**src/rtl/arb_pkg.sv**
```systemverilog
// rtl/arb_pkg.sv - shared state type for the round-robin arbiter
package arb_pkg;

    typedef enum logic {
        IDLE  = 1'b0,
        OWNED = 1'b1
    } arb_state_t;

endpackage

```
**src/rtl/rr_pick.sv**
```systemverilog
// rtl/rr_pick.sv - combinational round-robin selector
// Returns the first set request searching upward from i_last_id+1, wrapping modulo N.
module rr_pick #(
    parameter  int N   = 4,
    localparam int IDW = $clog2(N)
) (
    input  logic [N-1:0]   i_req,
    input  logic [IDW-1:0] i_last_id,
    output logic [IDW-1:0] o_sel,
    output logic           o_valid
);

    always_comb begin
        int w_idx;
        w_idx   = 0;
        o_sel   = '0;
        o_valid = |i_req;
        // Walk from the farthest candidate to the nearest so the nearest set bit wins.
        for (int k = N; k >= 1; k--) begin
            w_idx = (int'(i_last_id) + k) % N;
            if (i_req[w_idx[IDW-1:0]]) begin
                o_sel = w_idx[IDW-1:0];
            end
        end
    end

endmodule

```
**src/rtl/rr_arbiter.sv**
```systemverilog
// rtl/rr_arbiter.sv - round-robin arbiter with registered one-hot grant and hold timeout
// A grant lasts until the owner drops its request or MAX_HOLD cycles elapse.
module rr_arbiter
    import arb_pkg::*;
#(
    parameter  int N        = 4,
    parameter  int MAX_HOLD = 16,
    localparam int IDW      = $clog2(N)
) (
    input  logic           clk,
    input  logic           rst,
    input  logic [N-1:0]   req,
    output logic [N-1:0]   gnt,
    output logic [IDW-1:0] gnt_id,
    output logic           busy,
    output logic           timeout
);

    localparam int HCW = $clog2(MAX_HOLD + 1);

    arb_state_t     r_state,   w_state_nxt;
    logic [N-1:0]   r_gnt,     w_gnt_nxt;
    logic [IDW-1:0] r_gnt_id,  w_gnt_id_nxt;
    logic           r_busy,    w_busy_nxt;
    logic           r_timeout, w_timeout_nxt;
    logic [HCW-1:0] r_hold,    w_hold_nxt;
    logic [IDW-1:0] r_last_id, w_last_id_nxt;

    logic [IDW-1:0] w_sel;
    logic           w_valid;

    rr_pick #(.N(N)) u_pick (
        .i_req     (req),
        .i_last_id (r_last_id),
        .o_sel     (w_sel),
        .o_valid   (w_valid)
    );

    always_ff @(posedge clk) begin
        if (rst) begin
            r_state   <= IDLE;
            r_gnt     <= '0;
            r_gnt_id  <= '0;
            r_busy    <= 1'b0;
            r_timeout <= 1'b0;
            r_hold    <= '0;
            r_last_id <= IDW'(N - 1);
        end else begin
            r_state   <= w_state_nxt;
            r_gnt     <= w_gnt_nxt;
            r_gnt_id  <= w_gnt_id_nxt;
            r_busy    <= w_busy_nxt;
            r_timeout <= w_timeout_nxt;
            r_hold    <= w_hold_nxt;
            r_last_id <= w_last_id_nxt;
        end
    end

    always_comb begin
        w_state_nxt   = r_state;
        w_gnt_nxt     = r_gnt;
        w_gnt_id_nxt  = r_gnt_id;
        w_busy_nxt    = r_busy;
        w_timeout_nxt = 1'b0;
        w_hold_nxt    = r_hold;
        w_last_id_nxt = r_last_id;

        case (r_state)
            IDLE: begin
                w_gnt_nxt    = '0;
                w_gnt_id_nxt = '0;
                w_busy_nxt   = 1'b0;
                w_hold_nxt   = '0;
                if (w_valid) begin
                    w_state_nxt   = OWNED;
                    w_gnt_nxt     = {{(N-1){1'b0}}, 1'b1} << w_sel;
                    w_gnt_id_nxt  = w_sel;
                    w_busy_nxt    = 1'b1;
                    w_hold_nxt    = HCW'(1);
                    w_last_id_nxt = w_sel;
                end
            end
            OWNED: begin
                // Release takes precedence over timeout when both happen on one edge.
                if (!req[r_gnt_id] || (r_hold == HCW'(MAX_HOLD))) begin
                    w_state_nxt   = IDLE;
                    w_gnt_nxt     = '0;
                    w_gnt_id_nxt  = '0;
                    w_busy_nxt    = 1'b0;
                    w_hold_nxt    = '0;
                    w_timeout_nxt = req[r_gnt_id];
                end else begin
                    w_hold_nxt = r_hold + HCW'(1);
                end
            end
            default: begin
                w_state_nxt = IDLE;
            end
        endcase
    end

    assign gnt     = r_gnt;
    assign gnt_id  = r_gnt_id;
    assign busy    = r_busy;
    assign timeout = r_timeout;

endmodule
```
**config.mk**
```make
export PLATFORM = asap7
export DESIGN_NAME = rr_arbiter
export DESIGN_NICKNAME = d
export VERILOG_FILES = /design/src/rtl/arb_pkg.sv /design/src/rtl/rr_pick.sv /design/src/rtl/rr_arbiter.sv
export SDC_FILE = /design/constraint.sdc
export NUM_CORES = 1
export LEC_CHECK = 0
export ABC_AREA = 0
export BUFFER_PORTS_ARGS = -buffer_cell BUFx2_ASAP7_75t_R
export CORE_AREA = 0.5 0.5 5.3 5.5
export CORNER = BC
export DETAILED_ROUTE_END_ITERATION = 7
export DIE_AREA = 0 0 5.8 6
export HOLD_SLACK_MARGIN = 3.0
export PLACE_DENSITY = 0.72
export SKIP_LAST_GASP = 1
export SLEW_MARGIN = 20
export SYNTH_ARGS = -nofsm -noshare
export SYNTH_HDL_FRONTEND = slang
export SYNTH_SLANG_ARGS = --single-unit
```
**constraint.sdc**
```tcl
# times in ps, capacitances in fF
create_clock -name clk -period 170 [get_ports clk]
set_input_delay 8.5 -clock clk [delete_from_list [all_inputs] [get_ports clk]]
set_output_delay 8.5 -clock clk [all_outputs]
set_load 5 [all_outputs]
```
Word level (Yosys, flattened, before mapping) --
Cells that the tools add are included.
Storage, ports and cells: bits in registers 16, bits of input ports 6, word-level logic and storage cells 55
Operators by class: add/subtract/negate cells 5, magnitude comparators 5, equality and inequality tests 2, shifts and indexed selects 1, mux-type cells 28, bitwise operators 2, reductions and logical operators 5
Operators with widths (count):
- < comparator 2 x 3 -> 1 bit, second input constant | 5
- 2-to-1 mux 2 bit | 6
- binary-select mux 1 bit (select 2 bit) | 5
- case mux 5 bit (2 select lines) | 1
- 2-to-1 mux 1 bit | 9
- 2-to-1 mux 4 bit | 2
- case mux 4 bit (2 select lines) | 1
- adder 5 x 1 -> 5 bit, second input constant | 1
- == test 5 bit, second input constant | 1
- 2-to-1 mux 5 bit | 1
- adder 2 x 1 -> 2 bit, second input constant | 2
- adder 2 bit, second input constant | 2
- case mux 1 bit (2 select lines) | 2
- case mux 2 bit (2 select lines) | 1
- OR reduction 4 bit | 1
- left shift 1 x 2 -> 4 bit, first input constant | 1
- OR reduction 3 bit | 1
- inequality test 2 x 1 -> 1 bit, second input constant | 1
- NOT 1 bit | 2
- AND reduction 2 bit | 1
- logical NOT 1 bit | 1
- logical OR 1 bit | 1

Longest topological paths before layout --
Gate-level depths: netlist of the first run.
depth after elaboration 10, mapped depth 5, gate-level depth less buffers 5

Modules after synthesis --
A second synthesis of the first run with hierarchy kept.
Second synthesis, totals: cells, all modules 91, area, all modules 11.227 um^2
By module, submodules not included:
- rr_arbiter | instances 1, cells each 75, area each 9.914 um^2, sequential area each 4.666 um^2
- rr_pick | instances 1, cells each 16, area each 1.312 um^2, sequential area each 0.000 um^2

Least setup slack after synthesis of the first run --
Ideal clock, no wire load.
path type register -> register, from register r_gnt_id[1] (netlist: gnt_id[1]), to register r_gnt[0] (netlist: gnt[0]), library setup time 15.3 ps, data arrival time 160.9 ps, data required time 154.7 ps, path slack -6.2 ps, cell stages (with the launch flop) 6, period minus slack after synthesis 176.2 ps, cells stage by stage DFFHQNx1 -> NAND2x1 -> OA211x2 -> OR4x2 -> NOR2x2 -> AO32x2
Between the ends: longest elaborated chain between the ends 5
Ends and longest elaborated chain:
- start, declared | line rr_arbiter.sv:23 | logic [IDW-1:0] r_gnt_id, w_gnt_id_nxt;
- start signal, assigned | line rr_arbiter.sv:51 | r_gnt_id <= w_gnt_id_nxt;
- binary-select mux 1 bit (select 2 bit) | line rr_arbiter.sv:85 | if (!req[r_gnt_id] || (r_hold == HCW'(MAX_HOLD))) begin
- 2-to-1 mux 1 bit (implied by the code) | line rr_arbiter.sv:85
- logical NOT 1 bit | line rr_arbiter.sv:85
- logical OR 1 bit | line rr_arbiter.sv:85
- inequality test 2 x 1 -> 1 bit (no line)
- end signal, assigned | line rr_arbiter.sv:50 | r_gnt <= w_gnt_nxt;
- end, declared | line rr_arbiter.sv:22 | logic [N-1:0] r_gnt, w_gnt_nxt;
No other way between the ends. The select of a mux whose other input is x is not followed. A chain may end at the register's enable or synchronous reset.

Final worst setup path of the first run --
from register r_gnt_id[1] (netlist: gnt_id[1]), to register r_gnt[1] (netlist: gnt[1])
The elaborated chain is that of the path after synthesis.

==> results of run 1 <==
[worst paths after layout]
kind | startpoint | to | slack (ps) | cells after the start
worst max-delay path | gnt_id[1] | gnt[1] | 1 | 5
worst min-delay path | rst | r_last_id[0] | 5 | 3
worst max register to register | gnt_id[1] | gnt[1] | 1 | 5
worst min register to register | gnt[2] | gnt[2] | 35 | 1
[cell usage after synthesis]
cell type and number:
AO21x1 4, OA211x2 2, NOR2x1 3, AOI21x1 1, AO32x1 2, OR2x2 3, XNOR2x2 2, AO32x2 3
AO221x1 1, OA22x2 1, OAI21x1 3, NOR2x2 1, INVx1 16, AND3x1 3, OAI22x1 2, OR4x2 1
AO22x1 2, NAND2x1 3, INVx3 1, DFFHQNx1 16, AND5x1 1, AND2x2 3, OR3x1 5
[state kept, by name, indices dropped and copies added (netlist names)]
name,count
r_hold,5
gnt,4
timeout,1
busy,1
r_last_id,2
r_state,1
gnt_id,2
[report_power, final]
group | switching [µW] | total (µW) | leakage [µW] | internal, µW
clock network | 46.1 | 84.2 | 0.000217 | 38.0
logic | 55.1 | 105 | 0.00477 | 49.8
registers | 10.9 | 175 | 0.00259 | 164
[per-stage QoR]
| stage | worst slack, ps | hold slack, ps | instance area [µm²] | total power, µW | cells |
|---|---|---|---|---|---|
| final | 1.34 | 5.01 | 13.3 | 364 | 138 |
| after global routing | -1.91 | 4.70 | 13.3 | 375 | 138 |
| after CTS | 1.05 | 5.03 | 13.3 | 366 | 138 |
| after detailed placement | -1.43 | 30.5 | 12.9 | 285 | 133 |
| after global placement | 0.0510 | 30.1 | 12.9 | 285 | 133 |
| after floorplan | -1.53 | 13.0 | 10.4 | 256 | 79 |
[what timing repair did]
item / CTS / global route
hold buffers: 1 / 0
endpoints found under the hold margin: 2 / 0
endpoints found under the setup margin: 0 / 6
[area by class of cell]
cell class | count | area (µm²) | area share [%]
Tap cell | 36 | 1.05 | 7.88
Timing Repair Buffer | 19 | 1.52 | 11.4
Multi-Input combinational cell | 46 | 4.97 | 37.3
Clock buffer | 4 | 0.335 | 2.52
Sequential cell | 16 | 4.68 | 35.1
Inverter | 17 | 0.773 | 5.80
[kinds of logic after synthesis]
family | count (synthesis)
compound gates | 21
flops | 16
xor+xnor | 2
simple gates | 23
buf+inv | 17
[critical path: cells and delay by family, from the launching register on]
kind	cells	cell delay [ps]
compound gates	2	48
simple gates	3	61
flops	1	52
[per-layer routing]
| layer | up-vias | global-route usage (%) |
|---|---|---|
| M7 | - | 0 |
| M6 | 0 | 0 |
| M5 | 0 | 3.48 |
| M4 | 8 | 1.82 |
| M3 | 31 | 13.1 |
| M2 | 393 | 13.6 |
| M1 | 318 | - |
==> results.md, run 1 <==
* Post-CTS setup buffers at 0
* WP data arrival at 194 ps
* Average wire per standard cell at ~1.2 µm
* Post-synthesis xor/xnor area fraction at 3.08%
* DRC viols at 0
* Pin count of the biggest net entering global routing at 10
* Compound-Gate Fraction of Synth Area at 24.2%
* Max Fclk at 5.93 GHz
* Final design utilization at between 50% and 60%
* M2 WL at between 60 and 70 µm
* Clk sink count at 16
* Crit end category: flop
* Crit Path Category: flop to flop
* Final Max Slew Viols at 0
* Commonest non-fill, non-tap cell in the layout: BUFx2
* Routed via count at 750
* Pwr per Cell Area at 27300 mW/mm²
* CTS root buffer: BUFx2
* RSZ-0062 raised after global routing: true
* Top sig layer: M5
* Vias in the first global route at 705
* Syn. warnings at 1
* Largest fanout on the critical path at 8
* Endpoints failing setup at 0
* I/O Buffers at 13
* Largest family of logic cells by synthesized area: compound AO/OA/AOI/OAI gates
* Width of the die at 5.80 µm
* Area leader, netlist: DFFHQNx1
* Relative slew slack at approximately 89%
* NumNets Final at 109
* DRT Pass-1 Iters at 2
* Worst path max stage delay at 52 ps
* CTS buffer count at 3
* Slew at the pin closest to its max-slew limit at 33.6 ps
* Mean Syn Cell Area at 0.132 µm²
* Leak at roughly 0.0076 µW
* Routed wl M3 at roughly 80 µm
* M4 wire length at roughly 12 µm
* Final Hold Viols at 0
* Final critical-path share of the clock period at 99.2%
* Die height at 6 µm
* Status: finished clean
* Skew-Pair Late Insertion Delay at 33 ps
* First-pass GRT wire length at 282 µm
* Max cap viols at 0
* Grt total ovfl at 0
* Syn Inst Count at 79
* Setup Total Neg Slack at 0 ps
* Fin crit period at 169 ps
* RD Place Congestion at 0.477
* Mapped Nets at 85
* Clock transition at the registers of the reported paths at between 20 and 25 ps
* Synth-to-Final Area Change at 28.0%
* DRC marker count from the first detailed-route iteration at 19
* Area share of fa/ha/maj cells after synthesis at 0%
* Simple-gate share of the synthesized area at a little over 20%
* Total Wirelength at 166 µm
* Routed vias/inst at 5.43
* Antenna cells at 0
* Row cnt at 18
* Synth Cell Area at 10.4 µm²
* Fillers at 130
* Required @ worst endpoint at 196 ps
* Top-area cell type share of the netlist area at 44.8%
* Synth unique cells at 23
* I/O pins at 14
* Clock Skews at between 2 and 3 ps
* Die area at around 35 µm²
* Critical-path top delay cell: DFFHQNx2
* CTS tree: done
* Synthesis-stage register bit count at 16
* Startpoint types: flop
* Min-delay worst type: input pin to flop
* Register area share after synthesis at 44.8%
* Cells along the critical path: NAND2x1 > OA211x2 > OR4x2 > NOR2x2 > AO32x2
* Hpwl dp at 131 µm
* Core area at 23.1 µm²
* Post-route ant nets at 0
* Initial Util at 45.1%
* H-Tree Depth at 1
* Share of layout cells above drive strength 1 at 40.2%
* Top cells by area, synth: DFFHQNx1 (45%), INVx1 (6.7%), OR3x1 (4.2%), AO32x2 (3.8%), AO21x1 (3.4%)
* Post-CTS Resized at 0
* Max VDD drop at about 9000 µV
* Bufs on Longest Clock Path at 2
* Global Route Usage Sum at 6.50%
* Commonest cells after routing, fill and taps aside: BUFx2 (17), INVx1 (16), DFFHQNx1 (15), OR3x1 (5)
Note: power is estimated with default switching activity, not from simulation.
==> run 2: changes to the inputs <==
- CORE_AREA: 0.5 0.5 5.3 5.5 -> 0.5 0.5 5.4 5.6
- DIE_AREA: 0 0 5.8 6 -> 0 0 5.9 6.1
- PLACE_DENSITY: 0.72 -> 0.73
- SYNTH_HIERARCHICAL: unset -> 1
- SYNTH_MINIMUM_KEEP_SIZE: unset -> 0
==> run 2 against run 1 <==
The flow now finishes with violations (negative setup slack). Sequential power barely moved. Cell area up 8.9%. Hold slack better by 3.0 ps. Clock power decreased by 1%. Synthesized area grew 7.8%. Clock skew shrank 0.26 ps. Combinational power rose by 15%. First-iteration DRC count fell by 68%. Die area up 3.4%. Synthesized cell count grew 15%. Non-clock buffer count increased by 6. Highest routed layer unchanged.
==> results.md, run 2 <==
* Status: complete, but fails checks
* Failing checks: negative setup slack
* WP data arrival at 197 ps
* Max reg flops at 5
* Count leader, synth: INVx1
* Share of layout cells above drive strength 1 at a little over two fifths
* Antenna cells at 0
* Commonest cells after routing, fill and taps aside: INVx1 (18), BUFx2 (18), DFFHQNx1 (15), BUFx3 (9)
* Min-delay worst type: input pin to flop
* Clk pwr share at 22.0%
* Relative slew slack at roughly nine tenths
* Skew-Pair Late Insertion Delay at 32 ps
* Max VDD drop at between 8000 and 9000 µV
* Mapped Nets at 97
* NumNets Final at 125
* Die height at 6.10 µm
* Max Fclk at 5.74 GHz
* Hpwl dp at 128 µm
* Endpoints failing setup at 3
* Clock Skews at 2.26 ps
* Slew at the pin closest to its max-slew limit at 36.4 ps
* Async set-or-reset flop fraction in the synthesized netlist at 0%
* Bufs on Longest Clock Path at 2
* Syn. warnings at 33
* Vias in the first global route at 806
* Synthesis-stage register bit count at 16
* Routed vias/inst at 4.93
* Largest fanout on the critical path at 4
* Required @ worst endpoint at 193 ps
* RD Place Congestion at 0.476
* M2 WL at 62 µm
* Post-route ant nets at 0
* Setup Total Neg Slack at -8.08 ps
* Psw at 119 µW
* Fillers at between 100 and 150
* Final critical-path share of the clock period at 102%
* Syn Inst Count at 91
* Post-synth top cells: INVx1 (21), DFFHQNx1 (16)
* Width of the die at 5.90 µm
* Clock transition at the registers of the reported paths at 20 ps
* M4 wire length at 9 µm
* Routed via count at 759
* DRC marker count from the first detailed-route iteration at 6
* Initial Util at approximately 48%
* Crit end category: flop
* Startpoint types: flop
* Most used DFF post-synth: DFFHQNx1
* I/O pins at 14
* Global Route Usage Sum at 6.53%
* Design area at 14.5 µm²
* Sw frac at 31.3%
* Crit Path Category: flop to flop
* Row cnt at 18
* I/O Buffers at 13
* Total Wirelength at between 150 and 200 µm
* Core area at 23.6 µm²
* Top-area cell type share of the netlist area at 41.6%
* Final Hold Viols at 0
* Hold_ws at 8.05 ps
* H-Tree Depth at 1
* Pint at 260 µW
* Fin crit period at around 170 ps
* Top cells by area, synth: DFFHQNx1 (42%), INVx1 (8.2%), OAI21x1 (6.2%), AO21x1 (4.7%), NAND2x1 (4.7%)
* Register area share after synthesis at about 42%
* Max cap viols at 0
* Clk sink count at 16
* Pin count of the biggest net entering global routing at 14
* Mean Syn Cell Area at between 0.1 and 0.15 µm²
* Synth Cell Area at 11.2 µm²
* Pwr per Cell Area at ~26000 mW/mm²
* Grt total ovfl at 0
* Biggest register: r_hold
* CTS tree: done
* DRC viols at 0
* Placed Area at 13.9 µm²
* CTS buffer count at 3
* Logic pwr share at ~32%
* Final Max Slew Viols at 0
* Power, Total at 379 µW
* Leak at 0.00848 µW
* Routed wl M3 at a little under 80 µm
* CTS root buffer: BUFx2
* Average wire per standard cell at between 1 and 1.5 µm
* RSZ-0062 raised after global routing: true
* Setup ws final at -4.06 ps
* Die area at 36.0 µm²
* First-pass GRT wire length at 292 µm
* Synth-to-Final Area Change at 29.2%
* Sequential power share at 46.0%
* Area leader, netlist: DFFHQNx1
* Synth unique cells at 21
* DRT Pass-1 Iters at 2
[run 2: cell count changes in the layout (fill, tap and decap cells not counted), sizes merged, moves of 3 or more]
| cell | previous run | this run |
|---|---|---|
| OAI21 | 3 | 6 |
| INV | 17 | 22 |
| BUF | 23 | 29 |
| AND3 | 3 | 0 |
| NAND2 | 3 | 7 |
| AO32 | 5 | 1 |
[run 2: cell families (layout without fill, tap and decap cells)]
kind of cell           Yosys count  count (layout)  share of synthesized area [%]
buffers and inverters           24              51                           10.9
AO/OA/AOI/OAI                   21              21                           20.9
flip-flops                      16              16                           41.6
AND/OR/NAND/NOR                 27              27                           22.3
XOR/XNOR                         3               3                           4.29
[run 2: area by class of cell]
| class | count | area [µm²] | share of cell area [%] |
|---|---|---|---|
| multi-input cells | 51 | 5.37 | 37.0 |
| inverters | 22 | 1.05 | 7.24 |
| flip-flops and latches | 16 | 4.68 | 32.3 |
| clock buffers | 4 | 0.335 | 2.31 |
| repair buffers | 25 | 2.03 | 14.0 |
| well taps | 36 | 1.05 | 7.24 |
[run 2: final timing paths]
kind | end | depth (start not counted) | slack (ps) | from
setup reg to reg | gnt[3] | 8 | -4 | r_last_id[1]
hold reg to reg | gnt[0] | 1 | 35 | gnt[0]
hold / removal | gnt_id[1] | 4 | 8 | rst
setup / recovery | gnt[3] | 8 | -4 | r_last_id[1]
[run 2: layer usage]
layer,part of all wire (%),vias to the layer above,track usage [%]
M1,-,344,-
M2,39,379,12.8
M7,0,-,0
M6,0,0,0
M5,3.8,0,1.89
M3,50,25,13.6
M4,5.7,11,3.55
[run 2: through the flow]
step / instances / setup WS, ps / utilization, %
final: 154 / -4.06 / 61.4
after CTS: 153 / -5.03 / 61.0
after detailed placement: 147 / -5.56 / 59.0
after floorplan: 91 / -7.75 / -
after global placement: 147 / -2.92 / 59.0
after global routing: 154 / -9.09 / 61.4
[run 2: critical path, cell delays in order (launching register included)]
cell and delay [ps]:
DFFHQNx1 43, INVx2 13, INVx2 7, OR3x1 18, OA211x2 26, AOI21x1 12
INVx1 7, OR3x2 28, OAI22x1 12
[run 2: timing repair]
| action | CTS | global route |
|---|---|---|
| setup endpoints to repair | 4 | 7 |
| hold endpoints to repair | 5 | 0 |
| resized for setup | 0 | 1 |
| pin swaps | 3 | 1 |
| setup buffers | 0 | 1 |
| hold buffers | 2 | 0 |
[run 2: power groups by stage]
stage / clock network [µW] / registers, µW / logic [µW]
2_1_floorplan: 0 / 180 / 83.7
3_3_place_gp: 0 / 180 / 118
3_5_place_dp: 0 / 180 / 119
4_1_cts: 85.3 / 174 / 120
5_1_grt: 88.9 / 175 / 127
6_report: 83.3 / 174 / 121
==> run 3: changes to the inputs <==
- CTS_BUF_LIST: unset -> BUFx4_ASAP7_75t_R
==> run 3 against run 2 <==
Largest power group unchanged. Sequential power hardly changed. The flow still finishes with violations (negative setup slack). Wire length is 1.3% higher. Count of clock-buffer cells in the layout is 1 lower. Die area stayed put. Worst setup slack hardly changed. Highest routed layer unchanged.
==> results.md, run 3 (synthesized netlist as in run 2, its figures left out) <==
* Status: complete, but fails checks
* Failing checks: negative setup slack
* Min-delay worst type: input pin to flop
* M3 Use GR at between 10% and 20%
* Footprint of the multi-input gates at 5.37 µm²
* Setup ws final at -4.09 ps
* Setup Total Neg Slack at -8.30 ps
* WP data arrival at 202 ps
* Final critical-path share of the clock period at 102%
* NumNets Final at 126
* M4 Usage GRT at 3.20%
* Endpoints failing setup at 3
* RSZ-0062 raised after global routing: true
* Width of the die at 5.90 µm
* Routed via count at 760
* Core area at 23.6 µm²
* Die height at a little over 6 µm
* Row cnt at 18
* Pint at 269 µW
* Max VDD drop at about 9900 µV
* Global Route Usage Sum at 6.55%
* Average wire per standard cell at 1.03 µm
* Antenna cells at 0
* Clk pwr share at 23.3%
* H-Tree Depth at 1
* M2 usage at 12.8%
* Sequential power share at 44.9%
* I/O Buffers at 13
* Pin count of the biggest net entering global routing at 14
* CTS tree: done
* Final design utilization at between 60 and 70%
* Die area at about 36 µm²
* Routed vias/inst at between 4 and 5
* DRT Pass-1 Iters at 2
* Psw at 120 µW
* Max cap viols at 0
* Relative slew slack at slightly below 90%
* DRC marker count from the first detailed-route iteration at 4
* Initial Util at about 48%
* Fin crit period at roughly 170 ps
* Share of layout cells above drive strength 1 at a little over two fifths
* Crit Path Category: flop to flop
* Synth-to-Final Area Change at 30.1%
* Crit end category: flop
* Register area at between 4 and 5 µm²
* Required @ worst endpoint at around 200 ps
* Commonest cells after routing, fill and taps aside: INVx1 (18), DFFHQNx1 (16), BUFx2 (15), BUFx3 (10)
* Clk sink count at 16
* Biggest register: r_hold
* Grt total ovfl at 0
* Final Hold Viols at 0
* Largest fanout on the critical path at 4
* Clock Skews at 1.78 ps
* Logic pwr share at 31.8%
* Vias in the first global route at 813
* Hpwl dp at roughly 130 µm
* First-pass GRT wire length at 294 µm
* Sw frac at 30.9%
* Slew at the pin closest to its max-slew limit at 42.8 ps
* Clock transition at the registers of the reported paths at approximately 15 ps
* Bufs on Longest Clock Path at 2
* Fillers at 132
* I/O pins at 14
* Max Fclk at 5.74 GHz
* DRC viols at 0
* Startpoint types: flop
* RD Place Congestion at roughly 0.48
* CTS root buffer: BUFx4
* Skew-Pair Late Insertion Delay at 38 ps
* Pwr per Cell Area at 26600 mW/mm²
* Post-CTS Resized at 0
* Commonest non-fill, non-tap cell in the layout: INVx1
* Total Wirelength at 159 µm
* Leak at about 0.0086 µW
* Final Max Slew Viols at 0
* Max reg flops at 5
* Post-route ant nets at 0
* Gr busiest metal: M3
* CTS buffer count at 3
run 3: power groups by stage:
| stage | logic, µW | registers, µW | clock network, µW |
|---|---|---|---|
| 2_1_floorplan | 83.7 | 180 | 0 |
| 3_3_place_gp | 118 | 180 | 0 |
| 3_5_place_dp | 119 | 180 | 0 |
| 4_1_cts | 120 | 175 | 92.6 |
| 5_1_grt | 130 | 176 | 96.2 |
| 6_report | 124 | 175 | 90.5 |
run 3: area by class of cell:
| cell class | count | share of cell area [%] |
|---|---|---|
| Inverter | 22 | 7.19 |
| Clock inverter | 1 | 0.399 |
| Multi-Input combinational cell | 51 | 36.7 |
| Clock buffer | 3 | 2.10 |
| Sequential cell | 16 | 31.9 |
| Timing Repair Buffer | 26 | 14.5 |
| Tap cell | 36 | 7.19 |
run 3: what timing repair did:
| item | CTS | global route |
|---|---|---|
| setup endpoints to repair | 4 | 7 |
| setup buffers | 0 | 2 |
| hold buffers | 2 | 0 |
| hold endpoints to repair | 9 | 0 |
| pin swaps | 3 | 1 |
run 3: critical path, stage by stage, from the launching register on:
cell and delay, ps:
DFFHQNx1 42, INVx2 13, INVx2 7, OR3x1 18, OA211x2 26, AOI21x1 12
INVx1 7, OR3x2 28, OAI22x1 12
run 3: metal layers:
metal	routed length [µm]	part of all wire, %
M2	63	40
M3	80	50
M4	8	5.0
M5	6	3.8
M6	0	0
M7	0	0
run 3: through the flow:
stage | setup WS [ps] | instance area [µm²] | power, µW | std cells | hold slack, ps
after global placement | -2.92 | 13.9 | 297 | 147 | 26.9
after floorplan | -7.75 | 11.3 | 264 | 91 | 10.5
after CTS | -3.99 | 14.4 | 388 | 153 | 3.92
final | -4.09 | 14.6 | 389 | 155 | 4.09
after global routing | -8.77 | 14.6 | 402 | 155 | 4.68
after detailed placement | -5.56 | 13.9 | 299 | 147 | 26.8
run 3: worst paths after layout:
check / startpoint / to / slack [ps] / cells past startpoint
max: r_last_id[1] / gnt[3] / -4 / 8
min: rst / gnt_id[1] / 4 / 4
max reg2reg: r_last_id[1] / gnt[3] / -4 / 8
min reg2reg: gnt[0] / gnt[0] / 35 / 1
